<file path="src/rtl/mult_dispatch.sv">
// mult_dispatch: operand FIFO plus one-job-at-a-time issue/capture wrapper
// around a start/done shift-add multiplier, exposing valid/ready on both sides.
//
// Handshake semantics (both streaming ports): a transfer happens on a rising
// clk edge where valid && ready are both 1; valid, once raised, and its data
// stay stable until that edge; ready never depends combinationally on valid.
//
// Optional feature: define MULT_DISPATCH_ZERO_SKIP_EN to bypass the multiplier
// for jobs with a zero operand (result 0, no mul_start issued).
module mult_dispatch #(
  parameter int WIDTH = 16,
  parameter int DEPTH = 4
) (
  input  logic                   clk,
  input  logic                   rst,
  input  logic                   in_valid,
  output logic                   in_ready,
  input  logic [WIDTH-1:0]       in_a,
  input  logic [WIDTH-1:0]       in_b,
  output logic                   mul_start,
  output logic [WIDTH-1:0]       mul_a,
  output logic [WIDTH-1:0]       mul_b,
  input  logic [2*WIDTH-1:0]     mul_product,
  input  logic                   mul_done,
  output logic                   out_valid,
  input  logic                   out_ready,
  output logic [2*WIDTH-1:0]     out_product,
  output logic                   busy,
  output logic [$clog2(DEPTH):0] count,
  output logic [2:0]             dbg_state
);

  localparam int AW = $clog2(DEPTH);
  localparam int CW = AW + 1;

  typedef enum logic [2:0] {
    IDLE   = 3'd0,
    ISSUE  = 3'd1,
    WAIT   = 3'd2,
    SETTLE = 3'd3,
    HOLD   = 3'd4
  } state_t;

  state_t           state;
  logic             done_q;
  logic [AW-1:0]    wr_ptr;
  logic [AW-1:0]    rd_ptr;
  logic [WIDTH-1:0] mem_a [DEPTH];
  logic [WIDTH-1:0] mem_b [DEPTH];
  logic [WIDTH-1:0] head_a;
  logic [WIDTH-1:0] head_b;
  logic             head_zero;
  logic             push;
  logic             pop;

  assign in_ready  = (count != CW'(DEPTH));
  assign push      = in_valid && in_ready;
  // The FIFO is only drained by IDLE, one job at a time.
  assign pop       = (state == IDLE) && (count != '0);
  assign head_a    = mem_a[rd_ptr];
  assign head_b    = mem_b[rd_ptr];
  assign busy      = (state != IDLE);
  assign dbg_state = state;

`ifdef MULT_DISPATCH_ZERO_SKIP_EN
  assign head_zero = (head_a == '0) || (head_b == '0);
`else
  assign head_zero = 1'b0;
`endif

  // Operand storage: written on push, no reset needed (guarded by count).
  always_ff @(posedge clk) begin
    if (push) begin
      mem_a[wr_ptr] <= in_a;
      mem_b[wr_ptr] <= in_b;
    end
  end

  // FIFO pointers and occupancy; pointers wrap naturally since DEPTH is 2^AW.
  always_ff @(posedge clk or negedge rst) begin
    if (!rst) begin
      wr_ptr <= '0;
      rd_ptr <= '0;
      count  <= '0;
    end else begin
      if (push) wr_ptr <= wr_ptr + AW'(1);
      if (pop)  rd_ptr <= rd_ptr + AW'(1);
      case ({push, pop})
        2'b10:   count <= count + CW'(1);
        2'b01:   count <= count - CW'(1);
        default: count <= count;
      endcase
    end
  end

  // Issue/capture FSM with registered start pulse, operands and result.
  always_ff @(posedge clk or negedge rst) begin
    if (!rst) begin
      state       <= IDLE;
      done_q      <= 1'b0;
      mul_start   <= 1'b0;
      mul_a       <= '0;
      mul_b       <= '0;
      out_valid   <= 1'b0;
      out_product <= '0;
    end else begin
      // Registered every cycle so a done level left over from the previous
      // job is never mistaken for a fresh completion.
      done_q    <= mul_done;
      mul_start <= 1'b0;
      case (state)
        IDLE: begin
          if (count != '0) begin
            if (head_zero) begin
              out_product <= '0;
              out_valid   <= 1'b1;
              state       <= HOLD;
            end else begin
              mul_a     <= head_a;
              mul_b     <= head_b;
              mul_start <= 1'b1;
              state     <= ISSUE;
            end
          end
        end
        ISSUE: state <= WAIT;
        WAIT: begin
          if (mul_done && !done_q) state <= SETTLE;
        end
        SETTLE: begin
          out_product <= mul_product;
          out_valid   <= 1'b1;
          state       <= HOLD;
        end
        HOLD: begin
          if (out_ready) begin
            out_valid <= 1'b0;
            state     <= IDLE;
          end
        end
        default: state <= IDLE;
      endcase
    end
  end

endmodule
</file>
<file path="config.mk">
export PLATFORM = asap7
export DESIGN_NAME = mult_dispatch
export DESIGN_NICKNAME = d
export VERILOG_FILES = /design/src/rtl/mult_dispatch.sv
export SDC_FILE = /design/constraint.sdc
export NUM_CORES = 1
export LEC_CHECK = 0
export BUFFER_PORTS_ARGS = -buffer_cell BUFx4_ASAP7_75t_R
export CAP_MARGIN = 20
export CELL_PAD_IN_SITES_DETAIL_PLACEMENT = 1
export CELL_PAD_IN_SITES_GLOBAL_PLACEMENT = 2
export CORE_MARGIN = 1.2
export CORE_UTILIZATION = 38
export CORNER = BC
export DETAILED_ROUTE_END_ITERATION = 10
export PLACE_DENSITY_LB_ADDON = 0.1
export SYNTH_ARGS = -nofsm -noshare
export SYNTH_HDL_FRONTEND = slang
export SYNTH_SLANG_ARGS = --single-unit
</file>
<file path="constraint.sdc">
# times in ps, capacitances in fF
create_clock -name clk -period 220 [get_ports clk]
set_input_delay 22 -clock clk [delete_from_list [all_inputs] [get_ports clk]]
set_output_delay 22 -clock clk [all_outputs]
set_load 2 [all_outputs]
</file>
== Word-level counts from Yosys, hierarchy flattened ==
Memories as Yosys holds them, arrays and structs flattened. A register that Yosys moved wholly into a read port is not among the register bits.
Cells that the tools add are included.

* $add $sub $neg: 4
* Eq/ne operators: 10
* Muxes and demuxes: 11
* Reductions and logical operators: 14

{| class="wikitable"
|+ Operators by type and width
! operator !! count
|-
| $pmux W3 S5 || 1
|-
| $mux W3 || 3
|-
| $eq A3 B2 Y1 const B || 2
|-
| $pmux W3 S2 || 1
|-
| $reduce_bool A3 Y1 || 2
|-
| $mux W1 || 5
|-
| $add A2 B1 Y2 const B || 2
|-
| $ne A2 B2 Y1 const B || 2
|-
| $reduce_and A2 Y1 || 2
|-
| $reduce_bool A2 Y1 || 2
|-
| $add A3 B1 Y3 const B || 1
|-
| $eq A3 B1 Y1 const B || 1
|-
| $eq A3 B3 Y1 const B || 1
|-
| $logic_and A1 B1 Y1 || 3
|-
| $logic_not A1 Y1 || 3
|-
| $logic_not A3 Y1 || 1
|-
| $ne A3 B3 Y1 const B || 1
|-
| $reduce_and A3 Y1 || 1
|-
| $sub A3 B1 Y3 const B || 1
|-
| $eq A2 B1 Y1 const B || 1
|-
| $eq A2 B2 Y1 const B || 1
|-
| $ne A2 B1 Y1 const B || 1
|-
| $pmux W1 S2 || 1
|}

* Register bits after elaboration: 45
* RAM bits: 128
* Output and inout bits: 74
* Memories: 2

{| class="wikitable"
|+ Memory list
! name !! words !! width !! read ports !! clocked after memory_dff !! write ports !! line !! text
|-
| mem_a || 4 || 16 || 1 || 1 || 1 || 48 || <nowiki>logic [WIDTH-1:0] mem_a [DEPTH];</nowiki>
|-
| mem_b || 4 || 16 || 1 || 1 || 1 || 49 || <nowiki>logic [WIDTH-1:0] mem_b [DEPTH];</nowiki>
|}

== Logic depth before layout (Yosys ltp) ==
Gate-level depths: netlist of the first run.

* Depth after elaboration: 4
* Gate-level depth with buffers: 7
* Mapped depth without buffers: 5

== Worst setup path after synthesis of the first run ==
No wires, ideal clock.

* Kind: register to register
* From: register count[1]
* To: memory mem_a[1][0]
* Library setup time: 15.1 ps
* Arrival: 163.9 ps
* Data required time: 204.9 ps
* Setup slack: 41.0 ps
* Cell stages (with the launch flop): 7
* Path buffers: 2
* Period minus slack after synthesis: 179.0 ps
* Cells stage by stage: DFFASRHQNx1 > NAND2x2 > OA211x2 > BUFx3 > AND2x4 > BUFx4f > AO21x1

* Longest elaborated chain between the ends: 4

{| class="wikitable"
|+ RTL lines
! what !! line !! text
|-
| start, declared || 29 || <nowiki>output logic [$clog2(DEPTH):0] count,</nowiki>
|-
| start signal, assigned || 89 || <nowiki>2'b10: count <= count + CW'(1);</nowiki>
|-
| start signal, assigned || 90 || <nowiki>2'b01: count <= count - CW'(1);</nowiki>
|-
| start signal, assigned || 91 || <nowiki>default: count <= count;</nowiki>
|-
| $ne A3 B3 Y1 || 56 || <nowiki>assign in_ready = (count != CW'(DEPTH));</nowiki>
|-
| $logic_and A1 B1 Y1 || 57 || <nowiki>assign push = in_valid && in_ready;</nowiki>
|-
| $mux W1 || 73 || <nowiki>if (push) begin</nowiki>
|-
| $mux W1 (not written as such) || 74 || <nowiki>mem_a[wr_ptr] <= in_a;</nowiki>
|-
| end, declared || 48 ||
|}

Every way passes these cells.

== Worst setup path in the final report of the first run ==
* From: register count[1]
* To: output port in_ready

* Longest elaborated chain between the ends: 1

{| class="wikitable"
|+ RTL lines
! what !! line !! text
|-
| $ne A3 B3 Y1 || 56 ||
|-
| end, declared || 17 || <nowiki>output logic in_ready,</nowiki>
|}

Every way passes these cells.

==> key figures, run 1 <==
Global routing
  – Busiest layer in global routing: M2
  – Grt M2 use: 0.214
  – Grt total ovfl: 0
  – M3 Use GR: 0.179
  – Gr usage total: 0.0879
  – Largest net degree at the start of global routing: 50
  – First-pass GRT wire length: 5240 µm
  – M4 Use GR: 0.0175
  – Vias in the first global route: 10000

Logic synthesis
  – #FFs+latches synth: 205
  – Yosys top cell by area: DFFHQNx1
  – Netlist Area Pre-Place: 136 µm²
  – Syn Area/Cell: 0.136 µm²
  – Post-synth top area share: 0.275
  – Ys Warns: 1
  – Sequential share of the synthesized area: 0.491
  – Netlist cell types: 33
  – Post-synthesis instance total: 998
  – Synth area leaders: DFFHQNx1 (28%), DFFASRHQNx1 (22%), AO21x1 (8.6%)

Setup path
  – Crit-path max FO: 7
  – R2r worst-path depth: 6
  – Crit path kind: reg -> out
  – Setup crit start kind: flop
  – Worst EP arrival: 189 ps
  – Crit path capture type: output port
  – Req. time, crit path: 198 ps

Final layout
  – Final instance area: 175 µm²
  – FILL cells: 2482
  – Commonest non-fill, non-tap cell in the layout: BUFx2
  – Area grow syn2layout: 29.5%
  – Fraction of layout cells with a size suffix above 1: 0.414
  – Post-Layout Cell Count: 1579
  – Footprint of the multi-input gates: 54.1 µm²
  – N_diodes: 0
  – FF/Latch Area: 66.5 µm²
  – Final net count: 1493
  – Most frequent cells in the layout: BUFx2 (233), INVx1 (155), BUFx4 (146), AO21x1 (133), DFFHQNx1 (128)

Floorplanning
  – Placeable Area: 350 µm²
  – Initial Utilization: 0.387
  – Rows: 69
  – I/O pin count: 143
  – Overall die width: 21.3 µm
  – Die area: 453 µm²
  – Die height: 21.3 µm

Clocking
  – TritonCTS Buffers: 25
  – Clock Pin Slew Worst Setup and Hold Paths: 12 ps
  – CTS sink count: 205
  – CTS tree: done
  – Worst skew pair latency: 70 ps
  – Root buf cell: BUFx4
  – Maximum root-to-sink buffer count: 3
  – H-tree lvl count: 1

Timing
  – Measured slew at the worst slew-check pin: 91.0 ps
  – Final setup vio count: 0
  – Final Hold Fails: 0
  – Final Critical Period: 211 ps
  – Max-slew violation count: 0
  – Fmax: 4730 MHz
  – Max Clock Skew: 4.58 ps
  – Slew HR: 0.716
  – Hold WS: 3.75 ps
  – Final Cycle Share: 0.961

Worst hold path
  – Hold Path Class: in -> reg
  – Hold Path Cell Cnt: 5

Power and ir drop
  – Pwr Density: 48700 nW/µm²
  – Peak VDD IR: 11700 µV
  – Static leakage: 0.0968 µW

Drt
  – M3 wire len: 1610 µm
  – TritonRoute pass-1 iters: 4
  – Via Count: 10300
  – DR iter-0 viols: 204
  – M4 routed WL: 199 µm
  – WL final: 3360 µm
  – Routed len/inst: 2.13 µm
  – Routed M2 length: 1470 µm
  – DRT antenna net count: 0
  – Residual DRC: 0
  – DR vias/cell: 6.55

Placed design
  – Port Buffers: 142
  – Cells after DPL: 1308
  – Placed Instance Area: 153 µm²
  – Routability cong.: 0.536
  – Dpl hpwl: 2040 µm

Flow run
  – Max-Cap Viols: 0

Outcome
  – Status: finished clean
==> stage by stage <==
| stage | TNS (ps) | total power (µW) | setup WS, ps | utilization |
|---|---|---|---|---|
| global route | -1.33 | 8880 | -1.33 | 0.501 |
| finish | 0 | 8550 | 8.53 | 0.501 |
| detailed placement | 0 | 7200 | 26.1 | 0.437 |
| CTS | 0 | 8550 | 0.179 | 0.498 |
| global placement | 0 | 7180 | 27.8 | 0.437 |
| floorplan | 0 | 6550 | 41.0 | - |
==> state kept, by name, summed over array words and instances, names as in the netlist <==
name	cells
wr_ptr	2
out_product	32
mem_b	64
done_q	1
mul_b	16
mul_a	16
dbg_state	3
mem_a	64
mul_start	1
count	3
out_valid	1
rd_ptr	2
==> worst max-delay path, cell delays in order, from the launching register on <==
cell	delay, ps
DFFASRHQNx1	57
NAND2x2	24
OR2x2	19
BUFx4	18
==> worst paths after layout <==
check | from | endpoint | slack, ps
worst min register to register | mem_b[2][9] | mem_b[2][9] | 45
worst max register to register | count[1] | mem_b[3][4] | 13
min in group asynchronous | rst | mul_b[6] | 11
worst max-delay path | count[1] | in_ready | 9
max in group asynchronous | rst | wr_ptr[1] | 176
worst min-delay path | mul_product[9] | out_product[9] | 4
==> cells by family after synthesis <==
family	after synthesis	share of synthesized area
other cells	1	0.000323
xor+xnor	8	0.00979
flops	205	0.491
buf+inv	236	0.110
simple gates	248	0.167
compound gates	300	0.223
==> metal layers <==
| layer | part of all wire | up-vias |
|---|---|---|
| M7 | 0 | - |
| M3 | 0.48 | 380 |
| M4 | 0.059 | 93 |
| M5 | 0.026 | 0 |
| M1 | - | 4054 |
| M6 | 0 | 0 |
| M2 | 0.44 | 5813 |
==> synthesized netlist by cell type <==
master / count
INVx1: 154
AO21x1: 133
DFFHQNx1: 128
DFFASRHQNx1: 77
OA211x2: 69
NAND2x1: 66
NOR2x1: 66
AND3x1: 37
BUFx2: 36
OA21x2: 36
OR3x1: 35
AND4x1: 32
AOI21x1: 32
AO21x2: 28
BUFx3: 23
BUFx6f: 10
BUFx4f: 6
BUFx12f: 4
XNOR2x2: 4
AND2x2: 3
OR2x2: 3
XNOR2x1: 3
INVx2: 2
NAND2x2: 2
AND2x4: 1
AO32x1: 1
INVx8: 1
NAND3x1: 1
NAND3x2: 1
OAI21x1: 1
OR4x1: 1
TIEHIx1: 1
XOR2x2: 1
==> power by group <==
part | internal (µW) | leakage, µW | switching (µW)
clock network | 611 | 0.00456 | 501
registers | 2640 | 0.0290 | 429
logic | 2330 | 0.0632 | 2040
total | 5580 | 0.0968 | 2970
==> final cells by class <==
class	count	share of cell area
tie cells	77	0.0192
repair buffers	402	0.198
multi-input cells	556	0.308
clock buffers	43	0.0321
clock inverters	1	0.000249
flip-flops and latches	205	0.379
inverters	157	0.0399
well taps	138	0.0229
==> repair_timing <==
action / 4_1_cts / 5_1_grt
hold buffers: 214 / 6
cloned: 0 / 1
pin swaps: 0 / 1
setup endpoints to repair: 3 / 4
gates resized for setup: 7 / 2
hold endpoints to repair: 220 / 6
setup buffers: 2 / 4
No activity file was read; power rests on OpenSTA's default activity.
==> run 2: changes to the inputs <==
Settings changed: ABC_AREA set to 1, BUFFER_PORTS_ARGS -buffer_cell BUFx4_ASAP7_75t_R to unset, CORE_UTILIZATION 38 to 42, DONT_BUFFER_PORTS set to 1.
==> run 2 against run 1 <==
Against the previous run:
- clock power up 17%
- count of clock-buffer cells in the layout up 1
- sequential power increased by 2%
- register-to-register slack worse by 4 ps
- design area is 3.8% lower
- critical endpoint is now out_product[14]
==> key figures, run 2 <==
Outcome
  – Status: finished clean

Floorplanning
  – Die height: 20.2 µm
  – Overall die width: 20.2 µm
  – Initial Utilization: 0.426
  – Die area: 406 µm²
  – Rows: 65
  – Placeable Area: 311 µm²
  – I/O pin count: 143

Drt
  – DR vias/cell: 6.34
  – DR iter-0 viols: 186
  – Residual DRC: 0
  – DRT antenna net count: 0
  – TritonRoute pass-1 iters: 4
  – WL final: 3020 µm
  – Routed len/inst: 2.03 µm
  – Via Count: 9428

Clocking
  – CTS sink count: 205
  – Worst skew pair latency: 71 ps
  – CTS tree: done
  – Clock Pin Slew Worst Setup and Hold Paths: 12 ps
  – Root buf cell: BUFx4
  – TritonCTS Buffers: 25
  – Maximum root-to-sink buffer count: 3
  – H-tree lvl count: 1

Final layout
  – N_diodes: 0
  – Biggest regs: mem_a (64), mem_b (64), out_product (32)
  – FILL cells: 2198
  – Area grow syn2layout: 27.5%
  – Fraction of layout cells with a size suffix above 1: 0.354
  – Most frequent cells in the layout: BUFx2 (336), AO21x1 (220), NOR2x1 (164), DFFHQNx1 (128)
  – Final net count: 1408
  – Fin util: 0.543
  – Final instance area: 169 µm²
  – Commonest non-fill, non-tap cell in the layout: BUFx2

Setup path
  – Slowest-stage cell, CP: DFFASRHQNx1
  – Req. time, crit path: 275 ps
  – Worst EP arrival: 266 ps
  – FF-to-FF Start: dbg_state[1]
  – Largest stage delay, worst path: 64 ps
  – R2r worst-path depth: 6
  – CP delay by family, top: buffers and inverters
  – Crit path buffers/inverters: 3
  – Crit path kind: reg -> reg
  – Setup crit start kind: flop
  – Crit-path cells: NOR2x1 -> BUFx3 -> AND3x1 -> BUFx2 -> AO21x1 -> BUFx2
  – Crit path capture type: flop
  – Top cell by count, worst path: BUFx2
  – Crit. path cell count: 6
  – R2r setup slk: 9 ps
  – Crit-path max FO: 33
  – RR Endpoint: out_product[14]

Worst hold path
  – Hold Path Class: in -> reg
  – Hold path start: in_b[10]
  – Hold Path End: mem_b[3][10]
  – Hold Path Cell Cnt: 5

Power and ir drop
  – Peak VDD IR: 10100 µV
  – Static leakage: 0.0893 µW
  – Pwr Density: 51100 nW/µm²
  – Total power: 8630 µW

Logic synthesis
  – Netlist cell types: 30
  – Ys Warns: 1
  – Netlist Area Pre-Place: 132 µm²
  – Post-synthesis instance total: 937
  – Post-synth top area share: 0.282
  – Syn Area/Cell: 0.141 µm²
  – Ys async rst share: 0.376
  – Ys flop type: DFFHQNx1
  – #FFs+latches synth: 205
  – Count leader, synth: AO21x1
  – Top post-synthesis cells by count: AO21x1 (220), NOR2x1 (164), DFFHQNx1 (128)
  – Sequential share of the synthesized area: 0.502
  – Yosys top cell by area: DFFHQNx1
  – Synth area leaders: DFFHQNx1 (28%), DFFASRHQNx1 (22%), AO21x1 (15%)

Placed design
  – Dpl hpwl: 1690 µm
  – Routability cong.: 0.538
  – Placed Instance Area: 138 µm²
  – Port Buffers: 0

Timing
  – Final setup vio count: 0
  – Final Hold Fails: 0
  – Final Critical Period: 211 ps
  – Measured slew at the worst slew-check pin: 157 ps
  – Fmax: 4750 MHz
  – Setup TNS Final: 0 ps
  – Max-slew violation count: 0
  – RSZ-0062 raised after global routing: no
  – Slew HR: 0.508
  – Final Cycle Share: 0.958
  – Max Clock Skew: 4.45 ps

Global routing
  – Grt total ovfl: 0
  – First-pass GRT wire length: 4510 µm
  – Gr usage total: 0.0832
  – Largest net degree at the start of global routing: 78
  – Vias in the first global route: 8897

Flow run
  – Max-Cap Viols: 0
## run 2: cell count changes after synthesis, moves of 17 or more
cell | before | now
NOR2x1 | 66 | 164
OR3x1 | 35 | 0
NAND2x1 | 66 | 11
OA21x2 | 36 | 6
AO21x1 | 133 | 220
AOI21x1 | 32 | 49
AND4x1 | 32 | 1
INVx1 | 154 | 77
OA211x2 | 69 | 0
AO21x2 | 28 | 0
AND2x2 | 3 | 33
OAI21x1 | 1 | 36
## run 2: area by class of cell
cell class	instances	area [µm²]	share of cell area
inverters	80	3.57	0.0211
flip-flops and latches	205	66.5	0.394
well taps	130	3.79	0.0224
multi-input cells	585	55.9	0.331
tie cells	77	3.37	0.0199
repair buffers	365	28.8	0.171
clock inverters	1	0.0729	0.000432
clock buffers	44	6.84	0.0405
## run 2: per-layer routing
layer / GRT usage / vias up / wire length (µm)
M4: 0.0195 / 97 / 232
M1: - / 3789 / -
M7: 0 / - / 0
M6: 0 / 0 / 0
M5: 0.0201 / 0 / 97
M2: 0.201 / 5144 / 1250
M3: 0.166 / 398 / 1440
## run 2: power by group
group          switching, µW  leakage [µW]  internal [µW]
combinational           2120        0.0546           2080
sequential               485        0.0288           2650
clock                    512       0.00592            789
## run 2: metrics by stage
stage	setup slack, ps	cells	hold WS [ps]
global route	3.56	1487	0.0563
finish	9.30	1487	3.66
detailed placement	19.3	1110	10.6
global placement	21.3	1110	12.2
CTS	12.1	1389	-52.1
floorplan	39.3	1013	5.10
## run 2: logic make-up (layout without fill, tap and decap cells)
logic type             count (synthesis)  count (layout)  synth area share
AO/OA/AOI/OAI                        328             328             0.244
XOR/XNOR                               4               4           0.00495
buffers and inverters                146             490            0.0754
flip-flops                           205             205             0.502
other                                  1              77          0.000330
AND/OR/NAND/NOR                      253             253             0.173
## run 2: worst max path at each step
| stage | start | to | slack [ps] |
|---|---|---|---|
| finish | dbg_state[1] | out_product[14] | 9 |
| global route | dbg_state[1] | out_product[14] | 4 |
| CTS | count[0] | mem_a[3][10] | 12 |
| detailed placement | dbg_state[2] | count[1] | 19 |
| global placement | dbg_state[2] | count[1] | 21 |
| floorplan | count[0] | count[1] | 39 |
## run 2: what timing repair did
action / 4_1_cts / 5_1_grt
setup buffers: 0 / 1
hold endpoints to repair: 246 / 36
hold buffers: 234 / 97
setup endpoints to repair: 0 / 2
## run 2: tightest hold or removal path, stage by stage
cell	delay (ps)
BUFx2	10
BUFx2	12
BUFx2	12
BUFx2	14
AO21x1	15
